Note: the PDK is modified. The flow below ran on ASAP7 with modified .lib files, in which the cells' delays, pin capacitances and power were randomly rescaled. The results are therefore not those of the original ASAP7. The other PDK files (.lef, .gds, wire RC) are unchanged.

## src/rtl/serial_add_pkg.sv

```systemverilog
// ----------------------------------------------------------------------------
// serial_add_pkg
// Shared constants for the bit-serial adder controller:
//   IDLE / SHIFT / DONE : 2-bit controller state encodings
//   MAX_WIDTH           : largest supported operand width
//   cnt_width()         : width of the bit counter for a given operand width
// ----------------------------------------------------------------------------
package serial_add_pkg;

  localparam logic [1:0] IDLE  = 2'd0;
  localparam logic [1:0] SHIFT = 2'd1;
  localparam logic [1:0] DONE  = 2'd2;

  localparam int MAX_WIDTH = 32;

  // ceil(log2(width)) with a floor of 1, so WIDTH=1 still gets a 1-bit counter.
  function automatic int cnt_width(input int width);
    int cw;
    cw = 1;
    for (int i = 1; i <= $clog2(MAX_WIDTH); i++) begin
      if ((32'd1 << i) < width) cw = i + 1;
    end
    return cw;
  endfunction

endpackage

```

## src/rtl/fa_bit.sv

```systemverilog
// ----------------------------------------------------------------------------
// fa_bit
// Single-bit full adder built from two half adders; the adder cell that the
// serial controller sequences once per bit.
//   a, b : operand bits
//   ci   : carry in
//   s    : sum bit
//   co   : carry out
// ----------------------------------------------------------------------------
module fa_bit (
  input  logic a,
  input  logic b,
  input  logic ci,
  output logic s,
  output logic co
);

  logic s1;
  logic c1;
  logic c2;

  ha u_ha0 (.a(a),  .b(b),  .s(s1), .c(c1));
  ha u_ha1 (.a(s1), .b(ci), .s(s),  .c(c2));

  // At most one of the two half-adder carries can be set, so OR merges them.
  assign co = c1 | c2;

endmodule

```

## src/rtl/ha.sv

```systemverilog
// ----------------------------------------------------------------------------
// ha
// Combinational half adder.
//   a, b : input bits
//   s    : sum  (a ^ b)
//   c    : carry (a & b)
// ----------------------------------------------------------------------------
module ha (
  input  logic a,
  input  logic b,
  output logic s,
  output logic c
);

  assign s = a ^ b;
  assign c = a & b;

endmodule

```

## src/rtl/serial_add_ctrl.sv

```systemverilog
// ----------------------------------------------------------------------------
// serial_add_ctrl
// Bit-serial adder: {cout,sum} = a + b + cin, computed LSB first through one
// shared fa_bit over WIDTH clock cycles.
//   clk   : rising-edge clock
//   rst   : synchronous, active-high reset
//   start : begin an add (only looked at in IDLE)
//   a, b  : operands, captured on the accepting edge
//   cin   : carry-in, captured on the accepting edge
//   busy  : high while bits are being shifted through the adder
//   done  : one-cycle pulse, sum/cout valid
//   sum   : result, held until the next completion
//   cout  : final carry-out, held with sum
// ----------------------------------------------------------------------------
module serial_add_ctrl
  import serial_add_pkg::*;
#(
  parameter int WIDTH = 8
) (
  input  logic             clk,
  input  logic             rst,
  input  logic             start,
  input  logic [WIDTH-1:0] a,
  input  logic [WIDTH-1:0] b,
  input  logic             cin,
  output logic             busy,
  output logic             done,
  output logic [WIDTH-1:0] sum,
  output logic             cout
);

  localparam int CNT_W = cnt_width(WIDTH);
  localparam logic [CNT_W-1:0] LAST_CNT = CNT_W'(WIDTH - 1);

  logic [1:0]       state_q, state_d;
  logic [WIDTH-1:0] a_sh_q,  a_sh_d;
  logic [WIDTH-1:0] b_sh_q,  b_sh_d;
  logic [WIDTH-1:0] s_sh_q,  s_sh_d;
  logic             carry_q, carry_d;
  logic [CNT_W-1:0] cnt_q,   cnt_d;
  logic [WIDTH-1:0] sum_q,   sum_d;
  logic             cout_q,  cout_d;

  logic             fa_s;
  logic             fa_co;
  logic [WIDTH-1:0] s_next;

  fa_bit u_fa (
    .a  (a_sh_q[0]),
    .b  (b_sh_q[0]),
    .ci (carry_q),
    .s  (fa_s),
    .co (fa_co)
  );

  // New sum bit enters at the MSB; after WIDTH shifts bit 0 holds the LSB.
  // Written as a shift of the concatenation so WIDTH=1 needs no special case.
  assign s_next = WIDTH'({fa_s, s_sh_q} >> 1);

  always_comb begin
    // NOTE: every signal gets a default first, so no path through the case
    // leaves one unassigned and no latch is inferred.
    state_d = state_q;
    a_sh_d  = a_sh_q;
    b_sh_d  = b_sh_q;
    s_sh_d  = s_sh_q;
    carry_d = carry_q;
    cnt_d   = cnt_q;
    sum_d   = sum_q;
    cout_d  = cout_q;

    case (state_q)
      IDLE: begin
        if (start) begin
          a_sh_d  = a;
          b_sh_d  = b;
          carry_d = cin;
          cnt_d   = '0;
          s_sh_d  = '0;
          state_d = SHIFT;
        end
      end
      SHIFT: begin
        s_sh_d  = s_next;
        a_sh_d  = a_sh_q >> 1;
        b_sh_d  = b_sh_q >> 1;
        carry_d = fa_co;
        cnt_d   = cnt_q + CNT_W'(1);
        if (cnt_q == LAST_CNT) begin
          sum_d   = s_next;
          cout_d  = fa_co;
          state_d = DONE;
        end
      end
      DONE:    state_d = IDLE;
      default: state_d = IDLE;
    endcase
  end

  always_ff @(posedge clk) begin
    // NOTE: state registers use non-blocking assignments so every flop samples
    // the values from before this edge, independent of statement order.
    if (rst) begin
      state_q <= IDLE;
      a_sh_q  <= '0;
      b_sh_q  <= '0;
      s_sh_q  <= '0;
      carry_q <= 1'b0;
      cnt_q   <= '0;
      sum_q   <= '0;
      cout_q  <= 1'b0;
    end else begin
      state_q <= state_d;
      a_sh_q  <= a_sh_d;
      b_sh_q  <= b_sh_d;
      s_sh_q  <= s_sh_d;
      carry_q <= carry_d;
      cnt_q   <= cnt_d;
      sum_q   <= sum_d;
      cout_q  <= cout_d;
    end
  end

  assign busy = (state_q == SHIFT);
  assign done = (state_q == DONE);
  assign sum  = sum_q;
  assign cout = cout_q;

endmodule

```

## config.mk

```make
export PLATFORM = asap7
export DESIGN_NAME = serial_add_ctrl
export DESIGN_NICKNAME = d
export VERILOG_FILES = /design/src/rtl/serial_add_pkg.sv /design/src/rtl/fa_bit.sv /design/src/rtl/ha.sv /design/src/rtl/serial_add_ctrl.sv
export SDC_FILE = /design/constraint.sdc
export NUM_CORES = 1
export LEC_CHECK = 0
export ABC_CLOCK_PERIOD_IN_PS = 435
export CAP_MARGIN = 20
export CORE_MARGIN = 1.5
export CORE_UTILIZATION = 35
export CORNER = TC
export DETAILED_ROUTE_END_ITERATION = 10
export DONT_BUFFER_PORTS = 1
export HOLD_SLACK_MARGIN = 8.0
export PLACE_DENSITY_LB_ADDON = 0.25
export SLEW_MARGIN = 5
export SYNTH_ARGS = -nofsm -noshare
export SYNTH_HDL_FRONTEND = slang
export SYNTH_SLANG_ARGS = --single-unit
export TC_NLDM_LIB_FILES = /design/modified/asap7sc7p5t_AO_RVT_TT_nldm_211120.lib /design/modified/asap7sc7p5t_INVBUF_RVT_TT_nldm_220122.lib /design/modified/asap7sc7p5t_OA_RVT_TT_nldm_211120.lib /design/modified/asap7sc7p5t_SIMPLE_RVT_TT_nldm_211120.lib /design/modified/asap7sc7p5t_SEQ_RVT_TT_nldm_220123.lib
```

## constraint.sdc

```tcl
# times in ps, capacitances in fF
create_clock -name clk -period 435 [get_ports clk]
set_clock_uncertainty 15 [all_clocks]
set_input_delay 43.5 -clock clk [delete_from_list [all_inputs] [get_ports clk]]
set_output_delay 43.5 -clock clk [all_outputs]
set_load 1 [all_outputs]
```

## asap7_excerpts/config.mk

```make
# From asap7/config.mk (excerpt)
# A value set with ?= is a default, which the design's own settings replace.
export DONT_USE_CELLS          = *x1p*_ASAP7* *xp*_ASAP7*
export DONT_USE_CELLS          += SDF* ICG*
export PLACE_DENSITY ?= 0.60
export MIN_ROUTING_LAYER       ?= M2
export MIN_CLK_ROUTING_LAYER   ?= M4
export MAX_ROUTING_LAYER       ?= M7
```

## asap7_excerpts/tech.lef

```lef
# From asap7/lef/asap7_tech_1x_201209.lef (excerpt)
LAYER M2
  TYPE ROUTING ;
  DIRECTION HORIZONTAL ;
  WIDTH 0.018 ;
  PITCH 0.045 0.036 ;
END M2
LAYER M3
  TYPE ROUTING ;
  DIRECTION VERTICAL ;
  PITCH 0.036 ;
  WIDTH 0.018 ;
END M3
LAYER M4
  TYPE ROUTING ;
  DIRECTION HORIZONTAL ;
  PITCH 0.048 ;
  WIDTH 0.024 ;
END M4
LAYER M5
  TYPE ROUTING ;
  DIRECTION VERTICAL ;
  PITCH 0.048 ;
  WIDTH 0.024 ;
END M5
LAYER M6
  TYPE ROUTING ;
  DIRECTION HORIZONTAL ;
  PITCH 0.064 ;
  WIDTH 0.032 ;
END M6
LAYER M7
  TYPE ROUTING ;
  DIRECTION VERTICAL ;
  PITCH 0.064 ;
  WIDTH 0.032 ;
  TYPE ROUTING ;
  DIRECTION VERTICAL ;
END M7
# From asap7/lef/asap7sc7p5t_28_R_1x_220121a.lef (excerpt)
SITE asap7sc7p5t
  CLASS CORE ;
  SIZE 0.054 BY 0.270 ;
END asap7sc7p5t
```

## asap7_excerpts/setRC.tcl

```tcl
# From asap7/setRC.tcl (excerpt)
# Resistance in kohm and capacitance in fF, per um of wire. Final timing uses extracted values instead.
set_layer_rc -layer M2 -resistance 4.62311E-02 -capacitance 1.84542E-01
set_layer_rc -layer M3 -resistance 3.63251E-02 -capacitance 1.53955E-01
set_layer_rc -layer M4 -resistance 2.03083E-02 -capacitance 1.89434E-01
set_layer_rc -layer M5 -resistance 1.93005E-02 -capacitance 1.71593E-01
set_layer_rc -layer M6 -resistance 1.18619E-02 -capacitance 1.76146E-01
set_layer_rc -layer M7 -resistance 1.25311E-02 -capacitance 1.47030E-01
set_wire_rc -signal -resistance 3.23151E-02 -capacitance 1.73323E-01
set_wire_rc -clock -resistance 5.13971E-02 -capacitance 1.44549E-01
```

## asap7_excerpts/modified/cells.lib

```liberty
/* Modified .lib (not the original ASAP7 values) */
/* An excerpt, not the whole library; the values are the modified ones that the flow read. Cells:
   for some kinds of gate, the type with the most total area after synthesis (run 1). Some cells of
   the worst setup path after layout (run 1) are included. Delay tables are given for some arcs of
   that path, cut to the rows and columns near its slews and loads. The other tables are samples,
   cut to their first index points. Units and nominal conditions, the same in each file, are given
   once. Other cells, attributes and tables are omitted. */
/* /design/modified/asap7sc7p5t_AO_RVT_TT_nldm_211120.lib (modified) */
library (asap7sc7p5t_AO_RVT_TT_nldm_211120) {
  delay_model : table_lookup;
  capacitive_load_unit (1,ff);
  leakage_power_unit : "1pW";
  time_unit : "1ps";
  voltage_unit : "1V";
  nom_voltage : 0.7;
  lu_table_template (delay_template_7x7_x1) {
    variable_1 : input_net_transition;
    variable_2 : total_output_net_capacitance;
  }
  power_lut_template (power_template_7x7_x1) {
    variable_1 : input_transition_time;
    variable_2 : total_output_net_capacitance;
  }
  cell (AO21x1_ASAP7_75t_R) {
    area : 0.08748;
    pin (Y) {
      direction : output;
      function : "(A1 * A2) + (B)";
      max_capacitance : 46.08;
      timing () {
        related_pin : "A2";
        timing_sense : positive_unate;
        timing_type : combinational;
        cell_rise (delay_template_7x7_x1) {
          index_1 ("40, 80");
          index_2 ("0.72, 1.44");
          values ( \
            "22.4583, 25.4569", \
            "27.4011, 30.4431" \
          );
        }
      }
    }
    pin (A1) {
      direction : input;
      capacitance : 0.539344;
    }
    pin (A2) {
      direction : input;
      capacitance : 0.552919;
    }
    pin (B) {
      direction : input;
      capacitance : 0.553615;
    }
  }
  cell (AOI221x1_ASAP7_75t_R) {
    area : 0.20412;
    leakage_power () {
      value : 81.2032;
    }
    pin (Y) {
      direction : output;
      function : "(!A1 * !B1 * !C) + (!A1 * !B2 * !C) + (!A2 * !B1 * !C) + (!A2 * !B2 * !C)";
      max_capacitance : 46.08;
      internal_power () {
        related_pin : "C";
        when : "(!A1 * !A2 * !B1 * !B2)";
        rise_power (power_template_7x7_x1) {
          index_1 ("5, 10");
          index_2 ("0.72, 1.44");
          values ( \
            "0.181501, 0.184212", \
            "0.177571, 0.178918" \
          );
        }
      }
    }
    pin (A1) {
      direction : input;
      capacitance : 0.855809;
    }
    pin (A2) {
      direction : input;
      capacitance : 0.810398;
    }
    pin (B1) {
      direction : input;
      capacitance : 0.855501;
    }
    pin (B2) {
      direction : input;
      capacitance : 0.815872;
    }
    pin (C) {
      direction : input;
      capacitance : 0.843176;
    }
  }
}
/* /design/modified/asap7sc7p5t_INVBUF_RVT_TT_nldm_220122.lib (modified) */
library (asap7sc7p5t_INVBUF_RVT_TT_nldm_211120) {
  lu_table_template (delay_template_7x7_x1) {
    variable_1 : input_net_transition;
    variable_2 : total_output_net_capacitance;
  }
  cell (BUFx12f_ASAP7_75t_R) {
    area : 0.26244;
    leakage_power () {
      value : 728.505;
    }
    pin (Y) {
      direction : output;
      function : "A";
      max_capacitance : 368.64;
    }
    pin (A) {
      direction : input;
      capacitance : 2.53031;
    }
  }
  cell (BUFx2_ASAP7_75t_R) {
    area : 0.0729;
    pin (Y) {
      direction : output;
      function : "A";
      max_capacitance : 92.16;
      timing () {
        related_pin : "A";
        timing_sense : positive_unate;
        timing_type : combinational;
        cell_rise (delay_template_7x7_x1) {
          index_1 ("5, 10, 20");
          index_2 ("1.44, 2.88");
          values ( \
            "25.7086, 30.7421", \
            "28.4073, 33.3349", \
            "33.3115, 38.2725" \
          );
        }
      }
    }
    pin (A) {
      direction : input;
      capacitance : 0.577021;
    }
  }
  cell (INVx1_ASAP7_75t_R) {
    area : 0.04374;
    leakage_power () {
      value : 35.8112;
    }
    pin (Y) {
      direction : output;
      function : "!A";
      max_capacitance : 46.08;
    }
    pin (A) {
      direction : input;
      capacitance : 0.750113;
    }
  }
  cell (INVx4_ASAP7_75t_R) {
    area : 0.08748;
    pin (Y) {
      direction : output;
      function : "!A";
      max_capacitance : 184.32;
      timing () {
        related_pin : "A";
        timing_sense : negative_unate;
        timing_type : combinational;
        cell_fall (delay_template_7x7_x1) {
          index_1 ("40, 80, 160");
          index_2 ("2.88, 5.76");
          values ( \
            "15.7326, 21.5822", \
            "20.4807, 28.5773", \
            "26.4379, 37.5186" \
          );
        }
      }
    }
    pin (A) {
      direction : input;
      capacitance : 2.8271;
    }
  }
}
/* /design/modified/asap7sc7p5t_OA_RVT_TT_nldm_211120.lib (modified) */
library (asap7sc7p5t_OA_RVT_TT_nldm_211120) {
  lu_table_template (delay_template_7x7_x1) {
    variable_1 : input_net_transition;
    variable_2 : total_output_net_capacitance;
  }
  cell (OA21x2_ASAP7_75t_R) {
    area : 0.10206;
    leakage_power () {
      value : 129.81;
    }
    pin (Y) {
      direction : output;
      function : "(A1 * B) + (A2 * B)";
      max_capacitance : 92.16;
      timing () {
        related_pin : "A2";
        timing_sense : positive_unate;
        timing_type : combinational;
        cell_rise (delay_template_7x7_x1) {
          index_1 ("10, 20");
          index_2 ("1.44, 2.88");
          values ( \
            "27.8878, 32.5535", \
            "31.8535, 36.5619" \
          );
        }
      }
    }
    pin (A1) {
      direction : input;
      capacitance : 0.538043;
    }
    pin (A2) {
      direction : input;
      capacitance : 0.567344;
    }
    pin (B) {
      direction : input;
      capacitance : 0.555474;
    }
  }
}
/* /design/modified/asap7sc7p5t_SIMPLE_RVT_TT_nldm_211120.lib (modified) */
library (asap7sc7p5t_SIMPLE_RVT_TT_nldm_211120) {
  lu_table_template (delay_template_7x7_x1) {
    variable_1 : input_net_transition;
    variable_2 : total_output_net_capacitance;
  }
  power_lut_template (power_template_7x7_x1) {
    variable_1 : input_transition_time;
    variable_2 : total_output_net_capacitance;
  }
  cell (AND2x2_ASAP7_75t_R) {
    area : 0.08748;
    leakage_power () {
      value : 179.743;
    }
    pin (Y) {
      direction : output;
      function : "(A * B)";
      max_capacitance : 92.16;
      timing () {
        related_pin : "A";
        timing_sense : positive_unate;
        timing_type : combinational;
        cell_rise (delay_template_7x7_x1) {
          index_1 ("5, 10");
          index_2 ("1.44, 2.88, 5.76");
          values ( \
            "22.3686, 26.4934, 33.6598", \
            "23.763, 27.8753, 35.0692" \
          );
        }
      }
    }
    pin (A) {
      direction : input;
      capacitance : 0.526825;
    }
    pin (B) {
      direction : input;
      capacitance : 0.573691;
    }
  }
  cell (FAx1_ASAP7_75t_R) {
    area : 0.20412;
    leakage_power () {
      value : 180.361;
    }
    pin (CON) {
      direction : output;
      function : "(!A * !B) + (!A * !CI) + (!B * !CI)";
      max_capacitance : 46.08;
      timing () {
        related_pin : "A";
        timing_sense : negative_unate;
        timing_type : combinational;
        cell_rise (delay_template_7x7_x1) {
          index_1 ("5, 10, 20");
          index_2 ("0.72, 1.44");
          values ( \
            "16.1263, 20.8569", \
            "17.4696, 22.2453", \
            "19.8732, 24.6429" \
          );
        }
      }
    }
    pin (SN) {
      direction : output;
      function : "(A * B * !CI) + (A * !B * CI) + (!A * B * CI) + (!A * !B * !CI)";
      max_capacitance : 46.08;
    }
    pin (A) {
      direction : input;
      capacitance : 1.6808;
    }
    pin (B) {
      direction : input;
      capacitance : 1.83697;
    }
    pin (CI) {
      direction : input;
      capacitance : 1.3749;
    }
  }
  cell (NAND2x1_ASAP7_75t_R) {
    area : 0.08748;
    leakage_power () {
      value : 66.6019;
    }
    pin (Y) {
      direction : output;
      function : "(!A) + (!B)";
      max_capacitance : 46.08;
      timing () {
        related_pin : "B";
        timing_sense : negative_unate;
        timing_type : combinational;
        cell_rise (delay_template_7x7_x1) {
          index_1 ("20, 40");
          index_2 ("11.52, 23.04");
          values ( \
            "58.2285, 104.518", \
            "65.8938, 112.477" \
          );
        }
      }
      internal_power () {
        related_pin : "B";
        rise_power (power_template_7x7_x1) {
          index_1 ("5, 10");
          index_2 ("0.72, 1.44, 2.88");
          values ( \
            "0.149299, 0.155238, 0.160048", \
            "0.143426, 0.148079, 0.153461" \
          );
        }
      }
    }
    pin (A) {
      direction : input;
      capacitance : 1.11891;
    }
    pin (B) {
      direction : input;
      capacitance : 1.11907;
    }
  }
  cell (NOR2x1_ASAP7_75t_R) {
    area : 0.08748;
    leakage_power () {
      value : 67.2915;
    }
    pin (Y) {
      direction : output;
      function : "(!A * !B)";
      max_capacitance : 46.08;
      timing () {
        related_pin : "A";
        timing_sense : negative_unate;
        timing_type : combinational;
        cell_rise (delay_template_7x7_x1) {
          index_1 ("5, 10");
          index_2 ("0.72, 1.44");
          values ( \
            "8.16661, 10.6354", \
            "9.48967, 11.9779" \
          );
        }
      }
    }
    pin (A) {
      direction : input;
      capacitance : 0.831129;
    }
    pin (B) {
      direction : input;
      capacitance : 0.844259;
    }
  }
  cell (OR3x1_ASAP7_75t_R) {
    area : 0.08748;
    leakage_power () {
      value : 97.7986;
    }
    pin (Y) {
      direction : output;
      function : "(A) + (B) + (C)";
      max_capacitance : 46.08;
      timing () {
        related_pin : "A";
        timing_sense : positive_unate;
        timing_type : combinational;
        cell_rise (delay_template_7x7_x1) {
          index_1 ("5, 10");
          index_2 ("0.72, 1.44, 2.88");
          values ( \
            "17.5622, 21.6018, 29.2785", \
            "19.7741, 23.8061, 31.4949" \
          );
        }
      }
    }
    pin (A) {
      direction : input;
      capacitance : 0.556018;
    }
    pin (B) {
      direction : input;
      capacitance : 0.519878;
    }
    pin (C) {
      direction : input;
      capacitance : 0.520147;
    }
  }
}
/* /design/modified/asap7sc7p5t_SEQ_RVT_TT_nldm_220123.lib (modified) */
library (asap7sc7p5t_SEQ_RVT_TT_nldm_220123) {
  lu_table_template (delay_template_7x7) {
    variable_1 : input_net_transition;
    variable_2 : total_output_net_capacitance;
  }
  power_lut_template (passive_power_template_7x1) {
    variable_1 : input_transition_time;
  }
  cell (DFFHQNx1_ASAP7_75t_R) {
    area : 0.2916;
    leakage_power () {
      value : 195.276;
    }
    pin (QN) {
      direction : output;
      function : "IQN";
      max_capacitance : 46.08;
    }
    pin (CLK) {
      direction : input;
      capacitance : 0.493725;
      internal_power () {
        when : "(!D * !QN)";
        fall_power (passive_power_template_7x1) {
          index_1 ("5, 10, 20");
          values ( \
            "0.510715, 0.50766, 0.50241" \
          );
        }
      }
    }
    pin (D) {
      direction : input;
      capacitance : 0.581175;
    }
    ff (IQN,IQNN) {
      clocked_on : "CLK";
      next_state : "!D";
    }
  }
  cell (DFFHQNx2_ASAP7_75t_R) {
    area : 0.30618;
    pin (QN) {
      direction : output;
      function : "IQN";
      max_capacitance : 92.16;
      timing () {
        related_pin : "CLK";
        timing_sense : non_unate;
        timing_type : rising_edge;
        cell_rise (delay_template_7x7) {
          index_1 ("20, 40, 80");
          index_2 ("5.76, 11.52, 23.04");
          values ( \
            "100.277, 119.802, 153.203", \
            "107.656, 127.178, 160.579", \
            "117.901, 137.421, 170.813" \
          );
        }
      }
    }
    pin (CLK) {
      direction : input;
      capacitance : 0.493853;
    }
    pin (D) {
      direction : input;
      capacitance : 0.58139;
    }
    ff (IQN,IQNN) {
      clocked_on : "CLK";
      next_state : "!D";
    }
  }
}
```

# results with the modified .lib
* Cells and area after synthesis (run 1), for the excerpt's cell types
** Instances and area
- DFFHQNx1 :: count 38, area 11.081 um^2
- AOI221x1 :: count 13, area 2.654 um^2
- NAND2x1 :: count 24, area 2.100 um^2
- OA21x2 :: count 17, area 1.735 um^2
- INVx1 :: count 21, area 0.919 um^2
- BUFx12f :: count 2, area 0.525 um^2
- BUFx2 :: count 5, area 0.364 um^2
- AND2x2 :: count 4, area 0.350 um^2
- OR3x1 :: count 4, area 0.350 um^2
- FAx1 :: count 1, area 0.204 um^2
- AO21x1 :: count 2, area 0.175 um^2
- NOR2x1 :: count 2, area 0.175 um^2
- INVx4 :: count 1, area 0.087 um^2
- other types (12) :: count 37, area 4.461 um^2
- total :: count 171, area 25.180 um^2

* Slew, load and delay along the final worst setup path (run 1)
Loads are pin plus wire capacitance. Wire resistance can move a delay away from a plain table lookup.
** Launch
- Path type :: reg2reg
- Launch clock arrival :: 84.7 ps
** Arcs
- DFFHQNx2 :: pins CLK to QN, edge in and out rise to rise, wire delay to the input 0.0 ps, slew at the input 57.3 ps, load capacitance 7.00 fF, cell delay 116.1 ps
- INVx4 :: pins A to Y, edge in and out rise to fall, wire delay to the input 0.5 ps, slew at the input 64.7 ps, load capacitance 4.26 fF, cell delay 22.0 ps
- NAND2x1 :: pins B to Y, edge in and out fall to rise, wire delay to the input 0.4 ps, slew at the input 26.7 ps, load capacitance 12.88 fF, cell delay 64.9 ps
- BUFx3 :: pins A to Y, edge in and out rise to rise, wire delay to the input 1.2 ps, slew at the input 132.4 ps, load capacitance 7.43 fF, cell delay 72.2 ps
- AO21x1 :: pins A2 to Y, edge in and out rise to rise, wire delay to the input 0.3 ps, slew at the input 43.3 ps, load capacitance 0.66 fF, cell delay 22.6 ps
- BUFx2 :: pins A to Y, edge in and out rise to rise, wire delay to the input 0.1 ps, slew at the input 10.0 ps, load capacitance 0.68 fF, cell delay 25.8 ps
- OA21x2 :: pins A2 to Y, edge in and out rise to rise, wire delay to the input 0.1 ps, slew at the input 11.1 ps, load capacitance 0.61 fF, cell delay 25.6 ps
- BUFx2 :: pins A to Y, edge in and out rise to rise, wire delay to the input 0.0 ps, slew at the input 14.3 ps, load capacitance 0.64 fF, cell delay 27.8 ps
** End of the path
- Arrival :: 464.2 ps
- Data required time :: 492.1 ps
- Path slack :: 27.9 ps

# results with the modified .lib
==> out/metrics.cfg, run 1 <==
[timing]
max_freq_mhz=2460
layout_min_cycle_time_ps=407
timing.final.max_slew_violations=0
holdWs_ps=17.5
finalSetupTns_ps=0
unrepaired_setup_endpoints_after_global_routing=no
max_slew_margin_pct=57.3
tightestPinTransition_ps=137
min_period_over_period_pct=93.6
hold_viol_final=0
report.final.setup_viol=0

[power_and_ir_drop]
static_leakage_nw=19.8
power_per_cell_area_nw_per_um2=6210
ir_drop_mv=1.37

[routing]
route.vias.total=1672
first_pass_iters=3
drt_wl_total_um=468
drt-vias-per-instance=5.87
wire_per_inst_um=1.64
first_iter_violations=23
final_antenna_net_count=0
route.detailed.drc=0

[critical_path]
start_kind=register
worstSetupStartpoint=state_q[0]$_SDFFE_PP0P_
crit_type=register to register
critPathMostFrequentCell=BUFx2
worst-endpoint-required_ps=492
critical-path-top-delay-family=buffers and inverters
cells_along_the_critical_path=INVx4 -> NAND2x1 -> BUFx3 -> AO21x1 -> BUFx2 -> OA21x2 -> BUFx2
crit_slowest_cell=DFFHQNx2
worstPathArrival_ps=464
critical_path.max_fanout=14
worst_r2r_startpoint=state_q[0]$_SDFFE_PP0P_
critical_path.endpoint_type=register
worst-path-buf-inv=4
timing.reg2reg.worst_path_depth=7
cpPeakStageDelay_ps=116
worst-path-stages=7

[placed_design]
placedInstanceArea_um2=25.7
routabilityCongestion=0.507
dp.final_hpwl_um=315
portBuffers=0
placed_cells=221

[min_path]
worst_hold_startpoint=b[0]
worstHoldPathCells=5
worstHoldPathType=input port to register

[synthesis]
synthTopCellsByArea=DFFHQNx1 (44%), AOI221x1 (11%), NAND2x1 (8.3%)
syn_inst=171
synthesis.nets=192
post_synth_num_cell_types=25
synth.yosys.seq_area_share_pct=44.0
synth_flop_cell=DFFHQNx1
yosys_warning_count=1
synth.avg_cell_area_um2=0.147
synth_seq_cells=38
asyncSetResetFlopFracSynth_pct=0
post_synthesis_instance_area_um2=25.2
synth_largest_type_area_fraction_pct=44.0
yosys.area.top_type=DFFHQNx1

[clock_network]
clk_transition_reported_paths_ps=59
numCtsBuffers=5
numClockSinks=38
clock_tree.htree_level_count=2
clock_tree_root_buffer_cell=BUFx2
tritoncts=done
ctsLongestPathBuffers=2
clk-insertion-delay-late_ps=86

[floorplanning]
start_util_pct=36.9
fp.coreArea_um2=68.2
die_width_um=11.5
rows=30
floorplan.die_area_um2=132
ioPinCount=31
floorplan.die.height_um=11.5

[finish]
insertedDiodeCount=0
layout.cell_area.non_filler_um2=30.3
area.growth.synth_to_final_pct=20.4
finish.cell_count_without_fillers=285
finish.net_count=245
final_layout_size_suffix_gt1_share_pct=45.3

[global_route]
first_global_vias=1710
grt_overflow_total=0
first_pass_grt_wire_length_um=798
grtUsageTotal_pct=4.52
grt_max_degree=20

[flow_run]
maximum_capacitance_violations=0

[run_status]
outcome=finished, final reports clean

-- sequential cells by signal, indices dropped and copies added (netlist names) --
name and cells:
carry_q 1, sum 8, cout 1, state_q 2
cnt_q 3, s_sh_q 7, b_sh_q 8, a_sh_q 8
-- through the flow --
stage                     worst slack (ps)  util (%)  power, mW
after floorplan                        116         -      0.127
after global placement                77.4      37.6      0.126
after detailed placement              73.6      37.6      0.127
after CTS                             15.9      44.4      0.189
after global routing                  14.6      44.4      0.194
final                                 27.9      44.4      0.188
-- layer usage --
layer  vias to the layer above  wire length (um)  global-route usage (%)
M4                          22                35                    2.03
M1                         696                 -                       -
M6                           0                 0                       0
M2                         888               191                    9.61
M5                           0                20                    1.54
M3                          66               220                    8.83
M7                           -                 0                       0
-- worst paths after layout --
path                            endpoint  slack, ps
setup / recovery    carry_q$_SDFFE_PP0P_         28
hold / removal    b_sh_q[0]$_SDFFE_PP0P_         17
setup reg to reg    carry_q$_SDFFE_PP0P_         28
hold reg to reg    cnt_q[2]$_SDFFE_PP0P_         61
-- report_power, final --
part           internal, mW  total [mW]  switching, mW  leakage [nW]
clock                0.0153      0.0525         0.0372         0.429
combinational        0.0187      0.0358         0.0170          12.1
sequential           0.0962       0.100        0.00380          7.24
total                 0.130       0.188         0.0581          19.8
-- Yosys cell counts, drive strengths merged, types with 3 or more instances --
library cell	n
AND2	4
AND3	3
AOI221	13
BUF	13
DFFHQN	38
INV	22
NAND2	24
OA21	17
OA211	10
OAI22	7
OR3	4
-- cells by family (layout without fill, tap and decap cells) --
| kind of cell | count (synthesis) | count (layout) | share of synthesized area (%) |
|---|---|---|---|
| AOI/OAI and AO/OA | 56 | 56 | 30.4 |
| adders and majority gates | 1 | 1 | 0.811 |
| buffers and inverters | 35 | 89 | 10.3 |
| DFF | 38 | 38 | 44.0 |
| and+or+nand+nor | 41 | 41 | 14.5 |
-- tightest hold or removal path: cells and delay by family --
kind	cells	cell delay, ps
buf+inv	3	80
compound gates	1	12
simple gates	1	12
-- timing repair --
item,in CTS,in global routing
resized for setup,0,1
endpoints found under the hold margin,29,0
setup endpoints to repair,0,2
setup buffers,0,0
hold buffers,56,0
-- cells in the final DEF (no fill, tap or decap), drive strengths merged, types with 3 or more instances in the layout --
cell type	n
AND3	3
DFFHQN	38
AOI221	13
OR3	4
BUF	64
OA21	17
INV	25
OAI22	7
NAND2	24
AND2	4
OA211	10
-- final cells by class --
class / instances / area [um^2]
fillers: 352 / 37.9
multi-input cells: 98 / 11.5
flip-flops and latches: 38 / 11.1
repair buffers: 59 / 4.40
well taps: 60 / 1.75
inverters: 22 / 1.01
clock buffers: 5 / 0.365
clock inverters: 3 / 0.190
No activity file was read; power rests on OpenSTA's default activity.
==> run 2: changes to the inputs <==
--- a/config.mk
+++ b/config.mk
@@ -5,7 +5,8 @@
 export SDC_FILE = /design/constraint.sdc
 export NUM_CORES = 1
 export LEC_CHECK = 0
-export ABC_CLOCK_PERIOD_IN_PS = 435
+export ABC_AREA = 1
+export ABC_CLOCK_PERIOD_IN_PS = 360
 export CAP_MARGIN = 20
 export CORE_MARGIN = 1.5
 export CORE_UTILIZATION = 35
==> constraint.sdc (replaced) <==
# times in ps, capacitances in fF
create_clock -name clk -period 360 [get_ports clk]
set_clock_uncertainty 15 [all_clocks]
set_input_delay 36 -clock clk [delete_from_list [all_inputs] [get_ports clk]]
set_output_delay 36 -clock clk [all_outputs]
set_load 1 [all_outputs]
# results with the modified .lib
==> out/metrics.cfg, run 2 <==
[timing]
max_freq_mhz=2850
max_slew_margin_pct=41.6
holdWs_ps=15.2
tightestPinTransition_ps=187
timing.final.max_slew_violations=0
report.final.setup_viol=0
setup_ws_ps=8.58
hold_viol_final=0
layout_min_cycle_time_ps=351
finalSetupTns_ps=0
min_period_over_period_pct=97.6
unrepaired_setup_endpoints_after_global_routing=no

[clock_network]
ctsLongestPathBuffers=2
numCtsBuffers=5
tritoncts=done
numClockSinks=38
clk_transition_reported_paths_ps=55
clk-insertion-delay-late_ps=85
clock_tree_root_buffer_cell=BUFx2
clock_tree.htree_level_count=2

[finish]
finish.net_count=351
area.growth.synth_to_final_pct=17.2
finish.cell_count_without_fillers=403
final_layout_size_suffix_gt1_share_pct=23.6
mostFrequentLayoutCell=BUFx2
most-common-layout-cells=BUFx2 (65), INVx1 (61), NOR2x1 (58)
insertedDiodeCount=0
fillers=506

[global_route]
first_pass_grt_wire_length_um=946
grt_overflow_total=0
grtUsageTotal_pct=4.34
first_global_vias=2150
grt_max_degree=25

[critical_path]
critical_path.max_fanout=14
worst_r2r_startpoint=state_q[1]$_SDFFE_PP0P_
worst-path-buf-inv=2
crit_type=register to primary output
setup.worst_path.end=busy
worstSetupStartpoint=state_q[1]$_SDFFE_PP0P_
critical-path-top-delay-family=flip-flops
cells_along_the_critical_path=INVx4 -> NOR2x1 -> BUFx6f
worst-path-stages=3
crit_slowest_cell=DFFHQNx1
timing.rr.end=a_sh_q[7]$_SDFFE_PP0P_
worst-endpoint-required_ps=309
reg2reg_slack_ps=12
critical_path.endpoint_type=primary output
start_kind=register
timing.reg2reg.worst_path_depth=7
worstPathArrival_ps=300
cpPeakStageDelay_ps=103

[synthesis]
synth-simple-area-share_pct=39.8
synth_xor_xnor_area_share_pct=0
post_synth_num_cell_types=18
synth.yosys.seq_area_share_pct=32.4
synth_flop_cell=DFFHQNx1
yosysMostFrequentCell=INVx1
asyncSetResetFlopFracSynth_pct=0
synth_largest_type_area_fraction_pct=32.4
netlist_top_cells_count=INVx1 (61), NOR2x1 (58), NOR3x1 (50), DFFHQNx1 (38), AOI21x1 (20)
yosys_warning_count=1
yosys.area.top_type=DFFHQNx1
synth_compound_area_share_pct=13.0
synthesis.nets=294
synth_seq_cells=38
dominant_combinational_cell_family_by_area_after_synthesis=simple AND/OR/NAND/NOR gates
syn_inst=273
synthTopCellsByArea=DFFHQNx1 (32%), NOR3x1 (23%), NOR2x1 (15%)
post_synthesis_instance_area_um2=34.2
synth_adder_area_share_pct=0.597
synth.avg_cell_area_um2=0.125

[placed_design]
preCtsSetupSlack_ps=44.5
dp.final_hpwl_um=384
routabilityCongestion=0.495
placed_cells=336
portBuffers=0

[floorplanning]
fp.coreArea_um2=95.5
floorplan.die_area_um2=166
floorplan.die.height_um=12.9
ioPinCount=31
die_width_um=12.9
rows=36
start_util_pct=35.8

[routing]
drt-vias-per-instance=5.36
wire_per_inst_um=1.40
drt_wl_total_um=563
route.vias.total=2162
final_antenna_net_count=0
first_iter_violations=42
first_pass_iters=3
route.detailed.drc=0

[power_and_ir_drop]
ir_drop_mv=1.53
power_per_cell_area_nw_per_um2=6340
static_leakage_nw=23.4

[flow_run]
maximum_capacitance_violations=0

[run_status]
outcome=finished, final reports clean

[min_path]
worstHoldPathType=input port to register

==> run 2: final cells by class <==
cell class	count	area, um^2	share of cell area, %
Timing Repair Buffer	66	5.00	12.5
Clock inverter	1	0.0583	0.145
Multi-Input combinational cell	154	18.3	45.6
Clock buffer	7	0.612	1.53
Inverter	65	2.96	7.38
Sequential cell	38	11.1	27.6
Tap cell	72	2.10	5.24
==> run 2: per-layer routing <==
metal | track usage [%] | routed length [um] | vias to the layer above
M1 | - | - | 939
M2 | 8.97 | 227 | 1157
M3 | 9.20 | 279 | 55
M4 | 1.76 | 42 | 11
M5 | 1.01 | 14 | 0
M6 | 0 | 0 | 0
M7 | 0 | 0 | -
==> run 2: cell families after synthesis <==
| kind of cell | after synthesis |
|---|---|
| AO/OA/AOI/OAI | 39 |
| adder cells (fa/ha/maj) | 1 |
| buffers and inverters | 81 |
| flip-flops | 38 |
| AND/OR/NAND/NOR | 114 |
==> run 2: worst min-delay path by stage <==
stage,to,startpoint,cells past startpoint
2_1_floorplan,a_sh_q[7]$_SDFFE_PP0P_,a[7],2
3_5_place_dp,b_sh_q[7]$_SDFFE_PP0P_,rst,1
3_3_place_gp,b_sh_q[7]$_SDFFE_PP0P_,rst,1
5_1_grt,a_sh_q[3]$_SDFFE_PP0P_,a[3],7
4_1_cts,carry_q$_SDFFE_PP0P_,start,6
6_report,b_sh_q[1]$_SDFFE_PP0P_,start,6
==> run 2: through the flow <==
stage                     util, %  instance area (um^2)  total power, mW
final                        42.0                  40.1            0.254
after global routing         42.0                  40.1            0.263
after CTS                    41.9                  40.0            0.256
after detailed placement     36.7                  35.0            0.171
after global placement       36.7                  35.0            0.171
after floorplan                 -                  34.2            0.173
==> run 2: power by group <==
part	total (mW)	internal (mW)	switching [mW]
sequential	0.122	0.117	0.00508
combinational	0.0594	0.0240	0.0354
clock	0.0728	0.0297	0.0431
total	0.254	0.171	0.0836
==> run 2: timing repair <==
item	4_1_cts	5_1_grt
resized for setup	1	2
setup endpoints to repair	1	2
hold buffers	59	0
setup buffers	0	0
hold endpoints to repair	38	0
==> run 2: tightest hold or removal path: cells and delay by family <==
| kind | cells | cell delay, ps |
|---|---|---|
| compound gates | 1 | 19 |
| buf+inv | 3 | 69 |
| simple gates | 2 | 21 |
==> run 3: changes to the inputs <==
--- a/config.mk
+++ b/config.mk
@@ -5,7 +5,6 @@
 export SDC_FILE = /design/constraint.sdc
 export NUM_CORES = 1
 export LEC_CHECK = 0
-export ABC_AREA = 1
 export ABC_CLOCK_PERIOD_IN_PS = 360
 export CAP_MARGIN = 20
 export CORE_MARGIN = 1.5
# results with the modified .lib
==> out/metrics.cfg, run 3 (same netlist as run 1, synthesis figures left out) <==
[timing]
timing.final.max_slew_violations=0
min_period_over_period_pct=96.3
holdWs_ps=14.4
hold_viol_final=0
finalSetupTns_ps=0
setup_ws_ps=13.4
report.final.setup_viol=0
unrepaired_setup_endpoints_after_global_routing=yes
tightestPinTransition_ps=140
max_freq_mhz=2890
layout_min_cycle_time_ps=347
max_slew_margin_pct=56.2

[floorplanning]
floorplan.die.height_um=11.5
rows=30
die_width_um=11.5
floorplan.die_area_um2=132
fp.coreArea_um2=68.2
start_util_pct=36.9
ioPinCount=31

[finish]
fillers=335
final_layout_size_suffix_gt1_share_pct=47.9
most-common-layout-cells=BUFx2 (64), DFFHQNx1 (37), NAND2x1 (24)
mostFrequentLayoutCell=BUFx2
insertedDiodeCount=0
area.growth.synth_to_final_pct=24.4
finish.net_count=255
finish.cell_count_without_fillers=294

[routing]
first_iter_violations=13
route.vias.total=1795
route.detailed.drc=0
wire_per_inst_um=1.67
routed-wl-m3_um=241
routedLengthm2_um=190
final_antenna_net_count=0
m4_wirelength_um=36
drt_wl_total_um=492
first_pass_iters=2
drt-vias-per-instance=6.11

[critical_path]
worst-path-stages=4
worst-endpoint-required_ps=309
start_kind=register
worstPathArrival_ps=296
worst-path-buf-inv=3
critical_path.endpoint_type=primary output
cpPeakStageDelay_ps=102
cells_along_the_critical_path=INVx4 -> NAND2x1 -> BUFx6f -> INVx1
critical-path-top-delay-family=flip-flops
worst_r2r_startpoint=state_q[1]$_SDFFE_PP0P_
crit_slowest_cell=DFFHQNx1
crit_type=register to primary output
critical_path.max_fanout=10
worstSetupStartpoint=state_q[0]$_SDFFE_PP0P_
timing.reg2reg.worst_path_depth=6

[placed_design]
preCtsSetupSlack_ps=46.8
placed_cells=224
routabilityCongestion=0.512
dp.final_hpwl_um=335
portBuffers=0

[global_route]
grt_util_m3_pct=9.03
grt_overflow_total=0
grtUsageTotal_pct=4.52
first_global_vias=1717
grt_max_degree=21
globalRoute.busiestLayer=M2
use_m4_pct=2.09
grt_use_m2_pct=9.14
first_pass_grt_wire_length_um=793

[clock_network]
numCtsBuffers=5
clock_tree.htree_level_count=2
ctsLongestPathBuffers=2
clk_transition_reported_paths_ps=49
clock_tree_root_buffer_cell=BUFx2
tritoncts=done
clk-insertion-delay-late_ps=82
numClockSinks=38

[run_status]
outcome=finished, final reports clean

[min_path]
worstHoldPathType=input port to register
worst_hold_startpoint=b[1]
worstHoldPathCells=5

[power_and_ir_drop]
design_power_total_uw=227
power_per_cell_area_nw_per_um2=7250
ir_drop_mv=1.67
static_leakage_nw=21.5

[flow_run]
maximum_capacitance_violations=0

## run 3: cell count changes in the layout (fill, tap and decap cells not counted), moves of 7 or more
cell	change
NOR2x1	-56
NOR3x1	-50
INVx1	-41
NAND2x1	+19
AOI21x1	-18
OA21x2	+17
OAI21x1	-14
AOI221x1	+13
OA211x2	+10
OAI22x1	+7
## run 3: layer usage
layer	up-vias	part of all wire (%)
M1	715	-
M5	0	4.9
M3	83	49
M7	-	0
M2	968	39
M4	29	7.3
M6	0	0
## run 3: path summary, 6_finish.rpt
check,slack [ps],to
worst max register to register,14,a_sh_q[5]$_SDFFE_PP0P_
worst max-delay path,13,busy
worst min register to register,61,cnt_q[2]$_SDFFE_PP0P_
worst min-delay path,14,b_sh_q[1]$_SDFFE_PP0P_
## run 3: cell type report
cell class	instances	area [um^2]	share of cell area, %
inverter	22	1.02	3.26
timing repair buffer	69	5.44	17.4
multi-input combinational	98	11.5	36.7
tap	60	1.75	5.59
clock buffer	7	0.510	1.63
sequential	38	11.1	35.4
## run 3: stage by stage
stage / area, um^2 / util (%)
floorplan: 25.2 / -
global placement: 26.0 / 38.1
detailed placement: 26.0 / 38.1
CTS: 30.8 / 45.1
global route: 31.3 / 45.9
finish: 31.3 / 45.9
## run 3: timing repair
action                                 4_1_cts  5_1_grt
gates cloned                                 0        0
endpoints found under the hold margin       29        1
gates resized for setup                      2        2
setup endpoints to repair                    1        2
hold buffers                                56        1
setup buffers                                2        4
## run 3: power by group
part	total [mW]	leakage [nW]	switching, mW	internal [mW]
registers	0.120	7.24	0.00410	0.116
clock network	0.0599	0.425	0.0383	0.0216
logic	0.0469	13.8	0.0220	0.0250
## run 3: worst reg2reg max path, stage by stage (launching register included)
cell      delay (ps)
DFFHQNx2         102
BUFx3             46
OA21x2            43
BUFx6f            47
OA21x2            30
AOI221x1          14
BUFx2             37
